The PDK used here is IHP SG13G2 with a modified .lib file: the timing, capacitance and power values were changed, while the .lef, .gds and wire RC files are unchanged. All results below are for the modified .lib, and differ from what the original PDK gives.

===== src/rtl/vector_square.sv =====
// Two-lane unsigned squarer: fixed 2-cycle latency, one result pair per clock.
// Each lane returns the low WIDTH bits of its square plus an overflow flag.
module vector_square #(
    parameter int unsigned WIDTH = 24
) (
    input  logic             clk,
    input  logic             rst,
    input  logic             in_valid,
    input  logic [WIDTH-1:0] data_1,
    input  logic [WIDTH-1:0] data_2,
    output logic             out_valid,
    output logic [WIDTH-1:0] square_1,
    output logic [WIDTH-1:0] square_2,
    output logic             ovf_1,
    output logic             ovf_2
);

    logic             s1_valid;
    logic [WIDTH-1:0] s1_data_1;
    logic [WIDTH-1:0] s1_data_2;
    logic [2*WIDTH-1:0] product_1;
    logic [2*WIDTH-1:0] product_2;

    always_ff @(posedge clk or posedge rst) begin
        if (rst) begin
            s1_valid  <= 1'b0;
            s1_data_1 <= '0;
            s1_data_2 <= '0;
        end else begin
            s1_valid <= in_valid;
            // Operand registers only load on valid input, saving toggles on bubbles.
            if (in_valid) begin
                s1_data_1 <= data_1;
                s1_data_2 <= data_2;
            end
        end
    end

    always_comb begin
        product_1 = {{WIDTH{1'b0}}, s1_data_1} * {{WIDTH{1'b0}}, s1_data_1};
        product_2 = {{WIDTH{1'b0}}, s1_data_2} * {{WIDTH{1'b0}}, s1_data_2};
    end

    always_ff @(posedge clk or posedge rst) begin
        if (rst) begin
            out_valid <= 1'b0;
            square_1  <= '0;
            square_2  <= '0;
            ovf_1     <= 1'b0;
            ovf_2     <= 1'b0;
        end else begin
            out_valid <= s1_valid;
            // Results hold their last value through bubbles.
            if (s1_valid) begin
                square_1 <= product_1[WIDTH-1:0];
                square_2 <= product_2[WIDTH-1:0];
                ovf_1    <= |product_1[2*WIDTH-1:WIDTH];
                ovf_2    <= |product_2[2*WIDTH-1:WIDTH];
            end
        end
    end

endmodule


===== config.mk =====
export PLATFORM = ihp-sg13g2
export DESIGN_NAME = vector_square
export DESIGN_NICKNAME = d
export VERILOG_FILES = /design/src/rtl/vector_square.sv
export SDC_FILE = /design/constraint.sdc
export NUM_CORES = 2
export LEC_CHECK = 0
export BUFFER_PORTS_ARGS = -buffer_cell sg13g2_buf_2
export CAP_MARGIN = 20
export CORE_MARGIN = 35
export CORE_UTILIZATION = 28
export CTS_CLUSTER_SIZE = 4
export DETAILED_ROUTE_END_ITERATION = 12
export LIB_FILES = /design/modified/sg13g2_stdcell_typ_1p20V_25C.lib
export PLACE_DENSITY_LB_ADDON = 0.2
export SLEW_MARGIN = 20
export SYNTH_ARGS = -nofsm -noshare
export SYNTH_HDL_FRONTEND = slang
export SYNTH_SLANG_ARGS = --single-unit

===== constraint.sdc =====
create_clock -name clk -period 8.9 [get_ports clk]
set_input_delay 1.335 -clock clk [delete_from_list [all_inputs] [get_ports clk]]
set_output_delay 1.335 -clock clk [all_outputs]
set_load 0.05 [all_outputs]

===== ihp-sg13g2_excerpts/config.mk =====
# From ihp-sg13g2/config.mk (excerpt)
# The design's config.mk overrides what is set with ?=.
export DONT_USE_CELLS += \
sg13g2_lgcp_1 \
sg13g2_sighold \
sg13g2_slgcp_1 \
sg13g2_dfrbp_2
export CORE_MARGIN ?= 17.5
export PLACE_DENSITY ?= 0.65
export MIN_ROUTING_LAYER    ?= Metal2
export MAX_ROUTING_LAYER    ?= Metal5

===== ihp-sg13g2_excerpts/tech.lef =====
# From ihp-sg13g2/lef/sg13g2_tech.lef (excerpt)
LAYER Metal2
  TYPE ROUTING ;
  DIRECTION VERTICAL ;
  PITCH 0.48 ;
  WIDTH 0.20 ;
END Metal2
LAYER Metal3
  TYPE ROUTING ;
  DIRECTION HORIZONTAL ;
  PITCH 0.42 ;
  WIDTH 0.20 ;
END Metal3
LAYER Metal4
  TYPE ROUTING ;
  DIRECTION VERTICAL ;
  PITCH 0.48 ;
  WIDTH 0.20 ;
END Metal4
LAYER Metal5
  TYPE ROUTING ;
  DIRECTION HORIZONTAL ;
  PITCH 0.42 ;
  WIDTH 0.20 ;
END Metal5
# From ihp-sg13g2/lef/sg13g2_stdcell.lef (excerpt)
SITE CoreSite
  CLASS CORE ;
  SIZE 0.48 BY 3.78 ;
END CoreSite

===== ihp-sg13g2_excerpts/setRC.tcl =====
# From ihp-sg13g2/setRC.tcl (excerpt)
# Resistance in kohm and capacitance in pF, per um of wire. Final timing uses extracted values instead.
set_layer_rc -layer Metal2 -resistance 2.53519E-03 -capacitance 1.69121E-04
set_layer_rc -layer Metal3 -resistance 1.54329E-03 -capacitance 1.82832E-04
set_layer_rc -layer Metal4 -resistance 6.31424E-04 -capacitance 1.66454E-04
set_layer_rc -layer Metal5 -resistance 6.84051E-04 -capacitance 8.57431E-05
set_wire_rc -signal -resistance 2.07259E-03 -capacitance 1.73072E-04
set_wire_rc -clock -resistance 2.48603E-03 -capacitance 1.44812E-04

===== ihp-sg13g2_excerpts/modified/cells.lib =====
/* modified .lib: these are not the original PDK's values */
/* Excerpt of the modified library that the flow read. Cells: for some kinds of gate, the type with
   the most instances after synthesis. It also covers part of the worst setup path after layout.
   Delay tables are given for some arcs of that path, cut to the rows and columns near its slews and
   loads. Of an arc's conditions, only those that set its delay on the path are kept. Further tables
   are examples, with their first few index points only. Everything else is left out. */
/* /design/modified/sg13g2_stdcell_typ_1p20V_25C.lib (modified) */
library (sg13g2_stdcell_typ_1p20V_25C) {
  delay_model : table_lookup;
  capacitive_load_unit (1,pf);
  leakage_power_unit : "1pW";
  time_unit : "1ns";
  voltage_unit : "1V";
  nom_voltage : 1.2;
  power_lut_template (POWER_7x7ds1) {
    variable_1 : input_transition_time;
    variable_2 : total_output_net_capacitance;
  }
  lu_table_template (TIMING_DELAY_7x7ds1) {
    variable_1 : input_net_transition;
    variable_2 : total_output_net_capacitance;
  }
  cell (sg13g2_a21oi_1) {
    area : 9.072;
    cell_leakage_power : 56.0937;
    pin (Y) {
      direction : "output";
      function : "!((A1*A2)+B1)";
      max_capacitance : 0.3;
      timing () {
        related_pin : "A2";
        timing_sense : negative_unate;
        timing_type : combinational;
        cell_fall (TIMING_DELAY_7x7ds1) {
          index_1 ("0.174, 0.3294");
          index_2 ("0.001, 0.0234");
          values ( \
            "0.0786521, 0.178814", \
            "0.101296, 0.224681" \
          );
        }
      }
    }
    pin (A1) {
      direction : "input";
      capacitance : 0.0037674;
      rise_capacitance : 0.0037324;
      fall_capacitance : 0.0038024;
    }
    pin (A2) {
      direction : "input";
      capacitance : 0.00381186;
      rise_capacitance : 0.00386977;
      fall_capacitance : 0.00375395;
    }
    pin (B1) {
      direction : "input";
      capacitance : 0.00359786;
      rise_capacitance : 0.003686;
      fall_capacitance : 0.00350974;
    }
  }
  cell (sg13g2_and2_1) {
    area : 9.072;
    cell_leakage_power : 86.6943;
    pin (X) {
      direction : "output";
      function : "(A*B)";
      max_capacitance : 0.3;
      timing () {
        related_pin : "A";
        timing_sense : positive_unate;
        timing_type : combinational;
        cell_fall (TIMING_DELAY_7x7ds1) {
          index_1 ("0.0186, 0.0966, 0.174");
          index_2 ("0.001, 0.0234");
          values ( \
            "0.0507425, 0.101068", \
            "0.0809438, 0.132524", \
            "0.0997677, 0.15279" \
          );
        }
      }
    }
    pin (A) {
      direction : "input";
      capacitance : 0.00282224;
      rise_capacitance : 0.00282425;
      fall_capacitance : 0.00282022;
    }
    pin (B) {
      direction : "input";
      capacitance : 0.00281509;
      rise_capacitance : 0.00287434;
      fall_capacitance : 0.00275584;
    }
  }
  cell (sg13g2_buf_1) {
    area : 7.2576;
    cell_leakage_power : 75.0156;
    pin (X) {
      direction : "output";
      function : "A";
      max_capacitance : 0.3;
      timing () {
        related_pin : "A";
        timing_sense : positive_unate;
        timing_type : combinational;
        cell_fall (TIMING_DELAY_7x7ds1) {
          index_1 ("0.174, 0.3294");
          index_2 ("0.0234, 0.039, 0.0648, 0.108");
          values ( \
            "0.217407, 0.264034, 0.340633, 0.468248", \
            "0.258803, 0.305304, 0.381988, 0.509645" \
          );
        }
      }
    }
    pin (A) {
      direction : "input";
      capacitance : 0.00224076;
      rise_capacitance : 0.0022698;
      fall_capacitance : 0.00221171;
    }
  }
  cell (sg13g2_dfrbpq_1) {
    area : 48.9888;
    cell_leakage_power : 265.468;
    pin (Q) {
      direction : "output";
      function : "IQ";
      max_capacitance : 0.3;
      timing () {
        related_pin : "CLK";
        timing_sense : non_unate;
        timing_type : rising_edge;
        cell_fall (TIMING_DELAY_7x7ds1) {
          index_1 ("0.0186, 0.0966, 0.174");
          index_2 ("0.039, 0.0648");
          values ( \
            "0.304664, 0.376074", \
            "0.352004, 0.423376", \
            "0.383524, 0.454874" \
          );
        }
      }
    }
    pin (CLK) {
      direction : "input";
      capacitance : 0.00362828;
      rise_capacitance : 0.00388985;
      fall_capacitance : 0.00332312;
    }
    pin (D) {
      direction : "input";
      capacitance : 0.0018597;
      rise_capacitance : 0.00184648;
      fall_capacitance : 0.00187293;
    }
    pin (RESET_B) {
      direction : "input";
      capacitance : 0.00666352;
      rise_capacitance : 0.00667653;
      fall_capacitance : 0.00665268;
    }
    ff (IQ,IQN) {
      clear : "RESET_B'";
      clocked_on : "CLK";
      next_state : "D";
    }
  }
  cell (sg13g2_inv_1) {
    area : 5.4432;
    cell_leakage_power : 39.692;
    pin (Y) {
      direction : "output";
      function : "!(A)";
      max_capacitance : 0.3;
      timing () {
        related_pin : "A";
        timing_sense : negative_unate;
        timing_type : combinational;
        cell_rise (TIMING_DELAY_7x7ds1) {
          index_1 ("0.0186, 0.0966");
          index_2 ("0.001, 0.0234");
          values ( \
            "0.0273511, 0.112913", \
            "0.0529784, 0.169414" \
          );
        }
      }
    }
    pin (A) {
      direction : "input";
      capacitance : 0.00324022;
      rise_capacitance : 0.0032987;
      fall_capacitance : 0.00318175;
    }
  }
  cell (sg13g2_mux2_1) {
    area : 18.144;
    cell_leakage_power : 125.633;
    pin (X) {
      direction : "output";
      function : "(!S*A0)+(S*A1)";
      max_capacitance : 0.3;
      timing () {
        related_pin : "S";
        timing_sense : negative_unate;
        timing_type : combinational;
        when : "(A0 * !A1)";
        cell_fall (TIMING_DELAY_7x7ds1) {
          index_1 ("0.0966, 0.174, 0.3294");
          index_2 ("0.001, 0.0234");
          values ( \
            "0.21327, 0.295116", \
            "0.23965, 0.32135", \
            "0.27749, 0.359306" \
          );
        }
      }
    }
    pin (A0) {
      direction : "input";
      capacitance : 0.00316983;
      rise_capacitance : 0.00321823;
      fall_capacitance : 0.00312141;
    }
    pin (A1) {
      direction : "input";
      capacitance : 0.00328846;
      rise_capacitance : 0.00333667;
      fall_capacitance : 0.00324024;
    }
    pin (S) {
      direction : "input";
      capacitance : 0.00575735;
      rise_capacitance : 0.00581011;
      fall_capacitance : 0.00570459;
    }
  }
  cell (sg13g2_nand2_1) {
    area : 7.2576;
    cell_leakage_power : 37.373;
    pin (Y) {
      direction : "output";
      function : "!(A*B)";
      max_capacitance : 0.3;
      internal_power () {
        related_pin : "B";
        rise_power (POWER_7x7ds1) {
          index_1 ("0.0186, 0.0966");
          index_2 ("0.001, 0.0234, 0.039");
          values ( \
            "0.00187979, 0.00202197, 0.00199818", \
            "0.00173278, 0.00189078, 0.00189579" \
          );
        }
      }
    }
    pin (A) {
      direction : "input";
      capacitance : 0.00271277;
      rise_capacitance : 0.00275198;
      fall_capacitance : 0.00267357;
    }
    pin (B) {
      direction : "input";
      capacitance : 0.00279943;
      rise_capacitance : 0.00291027;
      fall_capacitance : 0.00268859;
    }
  }
  cell (sg13g2_nand3b_1) {
    area : 12.7008;
    pin (Y) {
      direction : "output";
      function : "!(!A_N*B*C)";
      max_capacitance : 0.3;
      timing () {
        related_pin : "C";
        timing_sense : negative_unate;
        timing_type : combinational;
        cell_rise (TIMING_DELAY_7x7ds1) {
          index_1 ("0.174, 0.3294, 0.6408");
          index_2 ("0.001, 0.0234, 0.039");
          values ( \
            "0.114981, 0.252685, 0.322927", \
            "0.149095, 0.334061, 0.420633", \
            "0.19312, 0.453377, 0.569305" \
          );
        }
      }
    }
    pin (A_N) {
      direction : "input";
      capacitance : 0.00208921;
      rise_capacitance : 0.00211737;
      fall_capacitance : 0.00206103;
    }
    pin (B) {
      direction : "input";
      capacitance : 0.0027947;
      rise_capacitance : 0.00289406;
      fall_capacitance : 0.00269534;
    }
    pin (C) {
      direction : "input";
      capacitance : 0.00281045;
      rise_capacitance : 0.00292448;
      fall_capacitance : 0.00269642;
    }
  }
  cell (sg13g2_nor2_1) {
    area : 7.2576;
    cell_leakage_power : 34.8279;
    pin (Y) {
      direction : "output";
      function : "!(A+B)";
      max_capacitance : 0.3;
    }
    pin (A) {
      direction : "input";
      capacitance : 0.00392248;
      rise_capacitance : 0.00388571;
      fall_capacitance : 0.00395924;
    }
    pin (B) {
      direction : "input";
      capacitance : 0.00376559;
      rise_capacitance : 0.00386067;
      fall_capacitance : 0.00367049;
    }
  }
  cell (sg13g2_nor4_1) {
    area : 10.8864;
    pin (Y) {
      direction : "output";
      function : "!(A+B+C+D)";
      max_capacitance : 0.3;
      timing () {
        related_pin : "B";
        timing_sense : negative_unate;
        timing_type : combinational;
        cell_fall (TIMING_DELAY_7x7ds1) {
          index_1 ("0.174, 0.3294, 0.6408");
          index_2 ("0.001, 0.0234");
          values ( \
            "0.124421, 0.253263", \
            "0.164866, 0.338563", \
            "0.218689, 0.463111" \
          );
        }
      }
    }
    pin (A) {
      direction : "input";
      capacitance : 0.00385291;
      rise_capacitance : 0.0038086;
      fall_capacitance : 0.00389721;
    }
    pin (B) {
      direction : "input";
      capacitance : 0.00387387;
      rise_capacitance : 0.00386209;
      fall_capacitance : 0.00388563;
    }
    pin (C) {
      direction : "input";
      capacitance : 0.00383431;
      rise_capacitance : 0.00385216;
      fall_capacitance : 0.00381644;
    }
    pin (D) {
      direction : "input";
      capacitance : 0.00365404;
      rise_capacitance : 0.00377255;
      fall_capacitance : 0.00353554;
    }
  }
  cell (sg13g2_o21ai_1) {
    area : 9.072;
    cell_leakage_power : 96.2464;
    pin (Y) {
      direction : "output";
      function : "!((A1+A2)*B1)";
      max_capacitance : 0.3;
      timing () {
        related_pin : "A1";
        timing_sense : negative_unate;
        timing_type : combinational;
        cell_rise (TIMING_DELAY_7x7ds1) {
          index_1 ("0.0186, 0.0966, 0.174");
          index_2 ("0.001, 0.0234");
          values ( \
            "0.0661731, 0.221391", \
            "0.0943948, 0.253472", \
            "0.112745, 0.280927" \
          );
        }
      }
      internal_power () {
        related_pin : "B1";
        rise_power (POWER_7x7ds1) {
          index_1 ("0.0186, 0.0966");
          index_2 ("0.001, 0.0234, 0.039");
          values ( \
            "0.00210589, 0.0027445, 0.00273502", \
            "0.00191518, 0.002451, 0.00249946" \
          );
        }
      }
    }
    pin (A1) {
      direction : "input";
      capacitance : 0.00374242;
      rise_capacitance : 0.00384524;
      fall_capacitance : 0.0036396;
    }
    pin (A2) {
      direction : "input";
      capacitance : 0.00370807;
      rise_capacitance : 0.00391557;
      fall_capacitance : 0.00350056;
    }
    pin (B1) {
      direction : "input";
      capacitance : 0.00356269;
      rise_capacitance : 0.00366258;
      fall_capacitance : 0.0034628;
    }
  }
  cell (sg13g2_or2_1) {
    area : 9.072;
    cell_leakage_power : 50.5538;
    pin (X) {
      direction : "output";
      function : "(A+B)";
      max_capacitance : 0.3;
      timing () {
        related_pin : "A";
        timing_sense : positive_unate;
        timing_type : combinational;
        cell_rise (TIMING_DELAY_7x7ds1) {
          index_1 ("0.0186, 0.0966, 0.174");
          index_2 ("0.001, 0.0234");
          values ( \
            "0.0749677, 0.162714", \
            "0.124395, 0.212837", \
            "0.156271, 0.245869" \
          );
        }
      }
    }
    pin (A) {
      direction : "input";
      capacitance : 0.00227125;
      rise_capacitance : 0.00226256;
      fall_capacitance : 0.00227993;
    }
    pin (B) {
      direction : "input";
      capacitance : 0.00211335;
      rise_capacitance : 0.00216104;
      fall_capacitance : 0.00206565;
    }
  }
  cell (sg13g2_tielo) {
    area : 7.2576;
    cell_leakage_power : 41.0721;
    pin (L_LO) {
      direction : "output";
      function : "0";
    }
  }
  cell (sg13g2_xnor2_1) {
    area : 14.5152;
    cell_leakage_power : 77.9068;
    pin (Y) {
      direction : "output";
      function : "!(A^B)";
      max_capacitance : 0.3;
      internal_power () {
        related_pin : "B";
        rise_power (POWER_7x7ds1) {
          index_1 ("0.0186, 0.0966, 0.174");
          index_2 ("0.001, 0.0234, 0.039");
          values ( \
            "0.00835239, 0.00831768, 0.00812819", \
            "0.00799834, 0.00816388, 0.00812365", \
            "0.0080042, 0.00817851, 0.00812077" \
          );
        }
      }
    }
    pin (A) {
      direction : "input";
      capacitance : 0.00522826;
      rise_capacitance : 0.00525913;
      fall_capacitance : 0.0051974;
    }
    pin (B) {
      direction : "input";
      capacitance : 0.00473213;
      rise_capacitance : 0.00475194;
      fall_capacitance : 0.00471232;
    }
  }
  cell (sg13g2_xor2_1) {
    area : 14.5152;
    pin (X) {
      direction : "output";
      function : "(A^B)";
      max_capacitance : 0.3;
      timing () {
        related_pin : "B";
        timing_sense : positive_unate;
        timing_type : combinational;
        when : "!A";
        cell_fall (TIMING_DELAY_7x7ds1) {
          index_1 ("0.0186, 0.0966");
          index_2 ("0.001, 0.0234, 0.039");
          values ( \
            "0.0712488, 0.124851, 0.155819", \
            "0.0987166, 0.15359, 0.184823" \
          );
        }
      }
    }
    pin (A) {
      direction : "input";
      capacitance : 0.0053431;
      rise_capacitance : 0.00540669;
      fall_capacitance : 0.0052795;
    }
    pin (B) {
      direction : "input";
      capacitance : 0.00477612;
      rise_capacitance : 0.0048516;
      fall_capacitance : 0.00470064;
    }
  }
}

Results with the modified .lib:
-- Word level (Yosys, flattened, before mapping)
Cells that the tools add are included.
- bits in registers: 100
- input port bits: 51
- output and inout port bits: 51
- word-level logic and storage cells: 12
- multipliers: 2
- reduce and logical (&&, ||, !) cells: 2
- operator list (kind ; count):
    multiplier 24 x 24 -> 48 bit ; 2
    OR reduction 24 bit ; 2

-- Longest topological paths before layout
- depth in word-level cells: 2
- depth in mapped cells: 39
- depth with buffers taken out: 25

-- Least setup slack after synthesis
OpenSTA, ideal clock, no wires.
- path type: register to register
- start: register s1_data_1[14]
- end: register ovf_1
- setup time: 0.160 ns
- arrival time: 5.301 ns
- data required time: 8.740 ns
- path slack: 3.439 ns
- cell stages (with the launch flop): 35
- path buffers: 11
- period minus slack after synthesis: 5.461 ns
- cell sequence: dfrbpq_1 -> buf_8 -> buf_8 -> buf_16 -> buf_8 -> nand4_1 -> o21ai_1 -> buf_2 -> or2_1 -> a21oi_1 -> nor4_1 -> xor2_1 -> buf_4 -> mux2_1 -> a221oi_1 -> buf_4 -> or2_1 -> buf_2 -> nand3_1 -> a21oi_1 -> nand2_2 -> buf_4 -> xnor2_1 -> buf_4 -> mux2_1 -> buf_4 -> nor4_2 -> nor2_1 -> mux2_1 -> nor3_1 -> nand4_1 -> nor4_2 -> nand4_1 -> nor4_2 -> a22oi_1
- longest elaborated chain between the ends: 2
- RTL lines (element ; RTL line ; text):
    from (decl) ; 19 ; logic [WIDTH-1:0] s1_data_1;
    from (signal assigned) ; 33 ; s1_data_1 <= data_1;
    multiplier 24 x 24 -> 48 bit ; 40 ; product_1 = {{WIDTH{1'b0}}, s1_data_1} * {{WIDTH{1'b0}}, s1_data_1};
    OR reduction 24 bit ; 57 ; ovf_1 <= |product_1[2*WIDTH-1:WIDTH];
    to (signal assigned) ; 57 ;
    to (decl) ; 14 ; output logic ovf_1,
No other way between the ends.
A chain may end at the register's enable or synchronous reset.

-- Final worst setup path
- start: register s1_data_1[22]
- end: register ovf_1
Same word-level chain as after synthesis.

-- Use of the excerpt's cells after synthesis
- instances and area (cell type ; count ; area of all instances (sq um)):
    nand2_1 ; 1257 ; 9122.8
    xnor2_1 ; 1126 ; 16344.1
    o21ai_1 ; 1056 ; 9580.0
    nor2_1 ; 714 ; 5181.9
    a21oi_1 ; 701 ; 6359.5
    buf_1 ; 577 ; 4187.6
    xor2_1 ; 504 ; 7315.7
    and2_1 ; 371 ; 3365.7
    inv_1 ; 210 ; 1143.1
    mux2_1 ; 206 ; 3737.7
    or2_1 ; 179 ; 1623.9
    dfrbpq_1 ; 98 ; 4800.9
    nor4_1 ; 94 ; 1023.3
    nand3b_1 ; 82 ; 1041.5
    tielo ; 1 ; 7.3
    types not in the excerpt (28) ; 3775 ; 46798.7
    total ; 10951 ; 121633.7

-- Slew, load and delay along the final worst setup path
With extracted wires. A load is pins plus wire; the timer also models wire resistance, so a delay can differ from the table's value at that load.
- path type: register to register
- clock arrival at the launching flip-flop: 0.3966 ns
- arc by arc (cell type ; pins ; edges ; input wire delay (ns) ; input transition (ns) ; fanout ; output load (pF) ; arc delay (ns)):
    dfrbpq_1 ; CLK->Q ; rise->fall ; 0.0000 ; 0.0544 ; 7 ; 0.0488 ; 0.3524
    buf_1 ; A->X ; fall->fall ; 0.0006 ; 0.1929 ; 8 ; 0.0564 ; 0.3194
    buf_1 ; A->X ; fall->fall ; 0.0022 ; 0.2389 ; 8 ; 0.0406 ; 0.2856
    nand2_1 ; B->Y ; fall->rise ; 0.0009 ; 0.1755 ; 3 ; 0.0221 ; 0.2341
    a21oi_1 ; A2->Y ; rise->fall ; 0.0001 ; 0.2019 ; 1 ; 0.0158 ; 0.1513
    nor3_1 ; C->Y ; fall->rise ; 0.0004 ; 0.1532 ; 1 ; 0.0046 ; 0.1919
    nand3_1 ; A->Y ; rise->fall ; 0.0000 ; 0.1721 ; 5 ; 0.0460 ; 0.5578
    xnor2_1 ; B->Y ; fall->rise ; 0.0023 ; 0.5667 ; 1 ; 0.0066 ; 0.1770
    mux2_1 ; S->X ; rise->fall ; 0.0001 ; 0.1424 ; 3 ; 0.0125 ; 0.2707
    xnor2_1 ; B->Y ; fall->fall ; 0.0001 ; 0.0768 ; 2 ; 0.0111 ; 0.1212
    xor2_1 ; B->X ; fall->fall ; 0.0000 ; 0.0824 ; 3 ; 0.0136 ; 0.1245
    and2_1 ; A->X ; fall->fall ; 0.0002 ; 0.0941 ; 2 ; 0.0091 ; 0.0986
    [... 4 more ...] ; n/a ; n/a ; n/a ; n/a ; n/a ; n/a ; n/a
    nor4_1 ; B->Y ; rise->fall ; 0.0001 ; 0.2504 ; 1 ; 0.0081 ; 0.1924
    xnor2_1 ; B->Y ; fall->fall ; 0.0001 ; 0.1263 ; 3 ; 0.0255 ; 0.1887
    nor2_1 ; B->Y ; fall->rise ; 0.0006 ; 0.1849 ; 2 ; 0.0097 ; 0.2074
    nand2_1 ; B->Y ; rise->fall ; 0.0001 ; 0.1794 ; 6 ; 0.0321 ; 0.3395
    nand3b_1 ; C->Y ; fall->rise ; 0.0005 ; 0.3080 ; 1 ; 0.0034 ; 0.1634
    nand4_1 ; D->Y ; rise->fall ; 0.0000 ; 0.1246 ; 1 ; 0.0138 ; 0.3164
    nor4_1 ; A->Y ; fall->rise ; 0.0004 ; 0.2623 ; 1 ; 0.0052 ; 0.3361
    nand4_1 ; B->Y ; rise->fall ; 0.0001 ; 0.2351 ; 1 ; 0.0092 ; 0.2911
    nor4_2 ; A->Y ; fall->rise ; 0.0001 ; 0.2215 ; 1 ; 0.0067 ; 0.2946
    nand4_1 ; A->Y ; rise->fall ; 0.0001 ; 0.1915 ; 1 ; 0.0099 ; 0.2673
    nor4_2 ; A->Y ; fall->rise ; 0.0002 ; 0.2291 ; 1 ; 0.0049 ; 0.2801
    a22oi_1 ; B1->Y ; rise->fall ; 0.0000 ; 0.1766 ; 1 ; 0.0031 ; 0.0796
- arrival time: 7.7556 ns
- data required time: 9.1152 ns
- path slack: 1.3596 ns

Results with the modified .lib:
==> metrics.cfg <==
[yosys]
yosys.area.top_type_share=0.1344
mappedNetlistArea_um2=121600
primary_flip_flop_cell_chosen_by_synthesis_mapping=sg13g2_dfrbpq_1
synth_top_cell_by_area=sg13g2_xnor2_1
post_synthesis_sequential_element_count=98
synth_seq_area_share=0.03947
yosys-top-cells-area=sg13g2_xnor2_1, sg13g2_o21ai_1, sg13g2_nand2_1
post_synth_inst_count=10950
ys.warnings.count=1
postSynthAreaPerCell_um2=11.11
yosys.cell_types.count=43

[timing]
slew_headroom=0.5477
worst_clock_skew_ns=0.04824
summed_negative_setup_slack_over_all_endpoints_ns=0
period_share=0.8472
max_freq_mhz=132.6
timing.final.crit_period_ns=7.540
worst_hold_slack_ns=0.3696
grt_setup_unrepaired=no
setup-violations-final=0
slew_violations=0
tightestPinTransition_ns=1.134
hold_violations=0
fanout_violations=1

[floorplanning]
floorplan.die.width_um=729.1
well_tap_count=0
rows=173
die_area_um2=531600
core-area_um2=431000
die-height_um=729.1
io_count=102
initial_utilization=0.2823

[grt]
grt.total_usage=0.07939
grt_first_pass_wirelength_mm=500.4
grt_start_max_net_pins=17
globalRoute.totalOverflow=0
first_global_vias=67940
antenna_found_initial=1

[placement]
gp_congestion=0.5095
dp_hpwl_mm=293.7
placed_cells=10060
port_buf_inserts=99

[hold_path]
hold_class=flip-flop to flip-flop

[layout]
flow.area_growth_from_synthesis_pct=-11.24
antenna_cells_inserted=0
stdcell_count=10090
post_route_cells_drive_above_1_share=0.03864
finish.net_count=10130

[detailed_routing]
remaining_antenna_violation_count=0
drt_pre_antenna_iters=5
route.detailed.vias_per_inst=7.067
routed_wl_mm=343.0
routed-via-count=71330
post-route-drc-count=0
wl_per_cell_um=33.98
detailedRoute.firstIterationViolations=4371

[outcome]
outcome=finished, violations left
violated_checks=fanout limit

[setup_path]
critical_path_arrival_ns=7.76
setup.worst_path.end_class=flip-flop
cp_slowest_stage_delay_ns=0.74
timing_worst_setup_path_type=flip-flop to flip-flop
worstPathRequired_ns=9.12
cp-start-kind=flip-flop
critical_path.slowest_cell=sg13g2_nor3_1
crit_fanout=8

[cts]
clk_root_buffer_cell=sg13g2_buf_16
post_cts_setup_buffer_count=0
cts_tree=done
htree_levels=4
clock_network_latency_to_the_later_pin_of_the_worst_skew_pair_ns=0.41
cts.clk_slew.worst_paths_ns=0.05
total_clock_sinks=98
ctsResizeCount=0
post_cts_hold_buffer_count=0
cts-root-to-sink-buffers=2
cts_inserted_buffers=17

[job]
maxCapViolations=0

area by class of cell:
| type | count | area (µm²) |
|---|---|---|
| inverter | 239 | 1361 |
| sequential | 98 | 4801 |
| multi-input combinational | 8967 | 95110 |
| tie | 2 | 14.52 |
| fill | 31170 | 323000 |
| clock buffer | 31 | 974.3 |
| timing repair buffer | 756 | 5708 |
state kept, by name, summed over array words and instances (netlist names):
name,cells
ovf_1,1
s1_valid,1
s1_data_2,24
out_valid,1
ovf_2,1
s1_data_1,24
square_2,23
square_1,23
final timing paths:
kind                          startpoint  cells after the start  slack (ns)           end
max                        s1_data_1[22]                     27        1.36         ovf_1
max reg2reg                s1_data_1[22]                     27        1.36         ovf_1
min                          square_2[3]                      2        0.37   square_2[3]
min in group asynchronous            rst                      2        1.48  square_2[11]
min reg2reg                  square_2[3]                      2        0.37   square_2[3]
max in group asynchronous            rst                      6        5.21  square_1[14]
routing by layer:
metal / GRT usage / vias to the layer above / routed length [µm]
Metal5: 0.0003074 / - / 743
Metal4: 0.001920 / 47 / 15000
Metal3: 0.1376 / 2314 / 161800
Metal2: 0.1812 / 33810 / 165500
Metal1: - / 35160 / -
through the flow:
step	setup WS, ns	util	area [µm²]
2_1_floorplan	3.439	-	121700
3_3_place_gp	1.403	0.2483	107000
3_5_place_dp	1.493	0.2483	107000
4_1_cts	1.443	0.2505	108000
5_1_grt	0.6911	0.2505	108000
6_report	1.360	0.2505	108000
critical path, delay by kind of cell, from the launching register on:
| family | cells | cell delay (ns) |
|---|---|---|
| mux | 1 | 0.27 |
| xor+xnor | 4 | 0.61 |
| simple gates | 17 | 4.87 |
| buf+inv | 3 | 1.02 |
| flops | 1 | 0.35 |
| compound gates | 2 | 0.23 |
synth_stat cells (42+ instances only):
master / n
sg13g2_nand2_1: 1257
sg13g2_xnor2_1: 1126
sg13g2_o21ai_1: 1056
sg13g2_nor2_1: 714
sg13g2_a21oi_1: 701
sg13g2_buf_1: 577
sg13g2_buf_2: 525
sg13g2_xor2_1: 504
sg13g2_and2_1: 371
sg13g2_nand3_1: 350
sg13g2_a21o_1: 342
sg13g2_a22oi_1: 338
sg13g2_nand4_1: 274
sg13g2_buf_8: 262
sg13g2_nor3_1: 246
sg13g2_buf_4: 245
sg13g2_inv_1: 210
sg13g2_mux2_1: 206
sg13g2_nand2b_1: 200
sg13g2_a221oi_1: 199
sg13g2_nor2b_1: 179
sg13g2_or2_1: 179
sg13g2_or3_1: 108
sg13g2_dfrbpq_1: 98
sg13g2_nor4_1: 94
sg13g2_and4_1: 91
sg13g2_and3_1: 87
sg13g2_nand3b_1: 82
sg13g2_or4_1: 54
sg13g2_nand2_2: 50
sg13g2_nor4_2: 49
sg13g2_nor2_2: 42
cells by family (layout without fill, tap and decap cells):
| family | after synthesis | count (layout) | synth area share |
|---|---|---|---|
| flip-flops | 98 | 98 | 0.03947 |
| XOR/XNOR | 1630 | 1630 | 0.1945 |
| buffers and inverters | 1885 | 1026 | 0.1786 |
| multiplexers | 207 | 207 | 0.03104 |
| AO/OA/AOI/OAI | 2645 | 2645 | 0.2217 |
| other | 1 | 2 | 0.00005967 |
| AND/OR/NAND/NOR | 4485 | 4485 | 0.3346 |
cells in the final DEF (no fill, tap or decap), types with 17 or more instances in the layout:
cell / instances
sg13g2_a221oi_1: 199
sg13g2_dfrbpq_1: 98
sg13g2_and4_1: 91
sg13g2_inv_1: 210
sg13g2_nor2_1: 714
sg13g2_nand3_1: 350
sg13g2_nor4_1: 94
sg13g2_buf_16: 17
sg13g2_a21o_1: 342
sg13g2_or4_1: 54
sg13g2_or2_1: 179
sg13g2_inv_2: 27
sg13g2_o21ai_1: 1056
sg13g2_nand2_2: 50
sg13g2_nor4_2: 49
sg13g2_a22oi_1: 338
sg13g2_xor2_1: 504
sg13g2_or3_1: 108
sg13g2_nor2_2: 42
sg13g2_xnor2_1: 1126
sg13g2_nor2b_1: 179
sg13g2_and2_1: 371
sg13g2_mux2_1: 206
sg13g2_buf_2: 122
sg13g2_nand2b_1: 200
sg13g2_nand4_1: 274
sg13g2_nand3b_1: 82
sg13g2_nor3_1: 246
sg13g2_buf_1: 634
sg13g2_nor3_2: 29
sg13g2_and3_1: 87
sg13g2_a21oi_1: 701
sg13g2_nand2_1: 1257
Power is not shown: default switching activity piles up to over one toggle a cycle in this logic, so the estimate is an artifact.
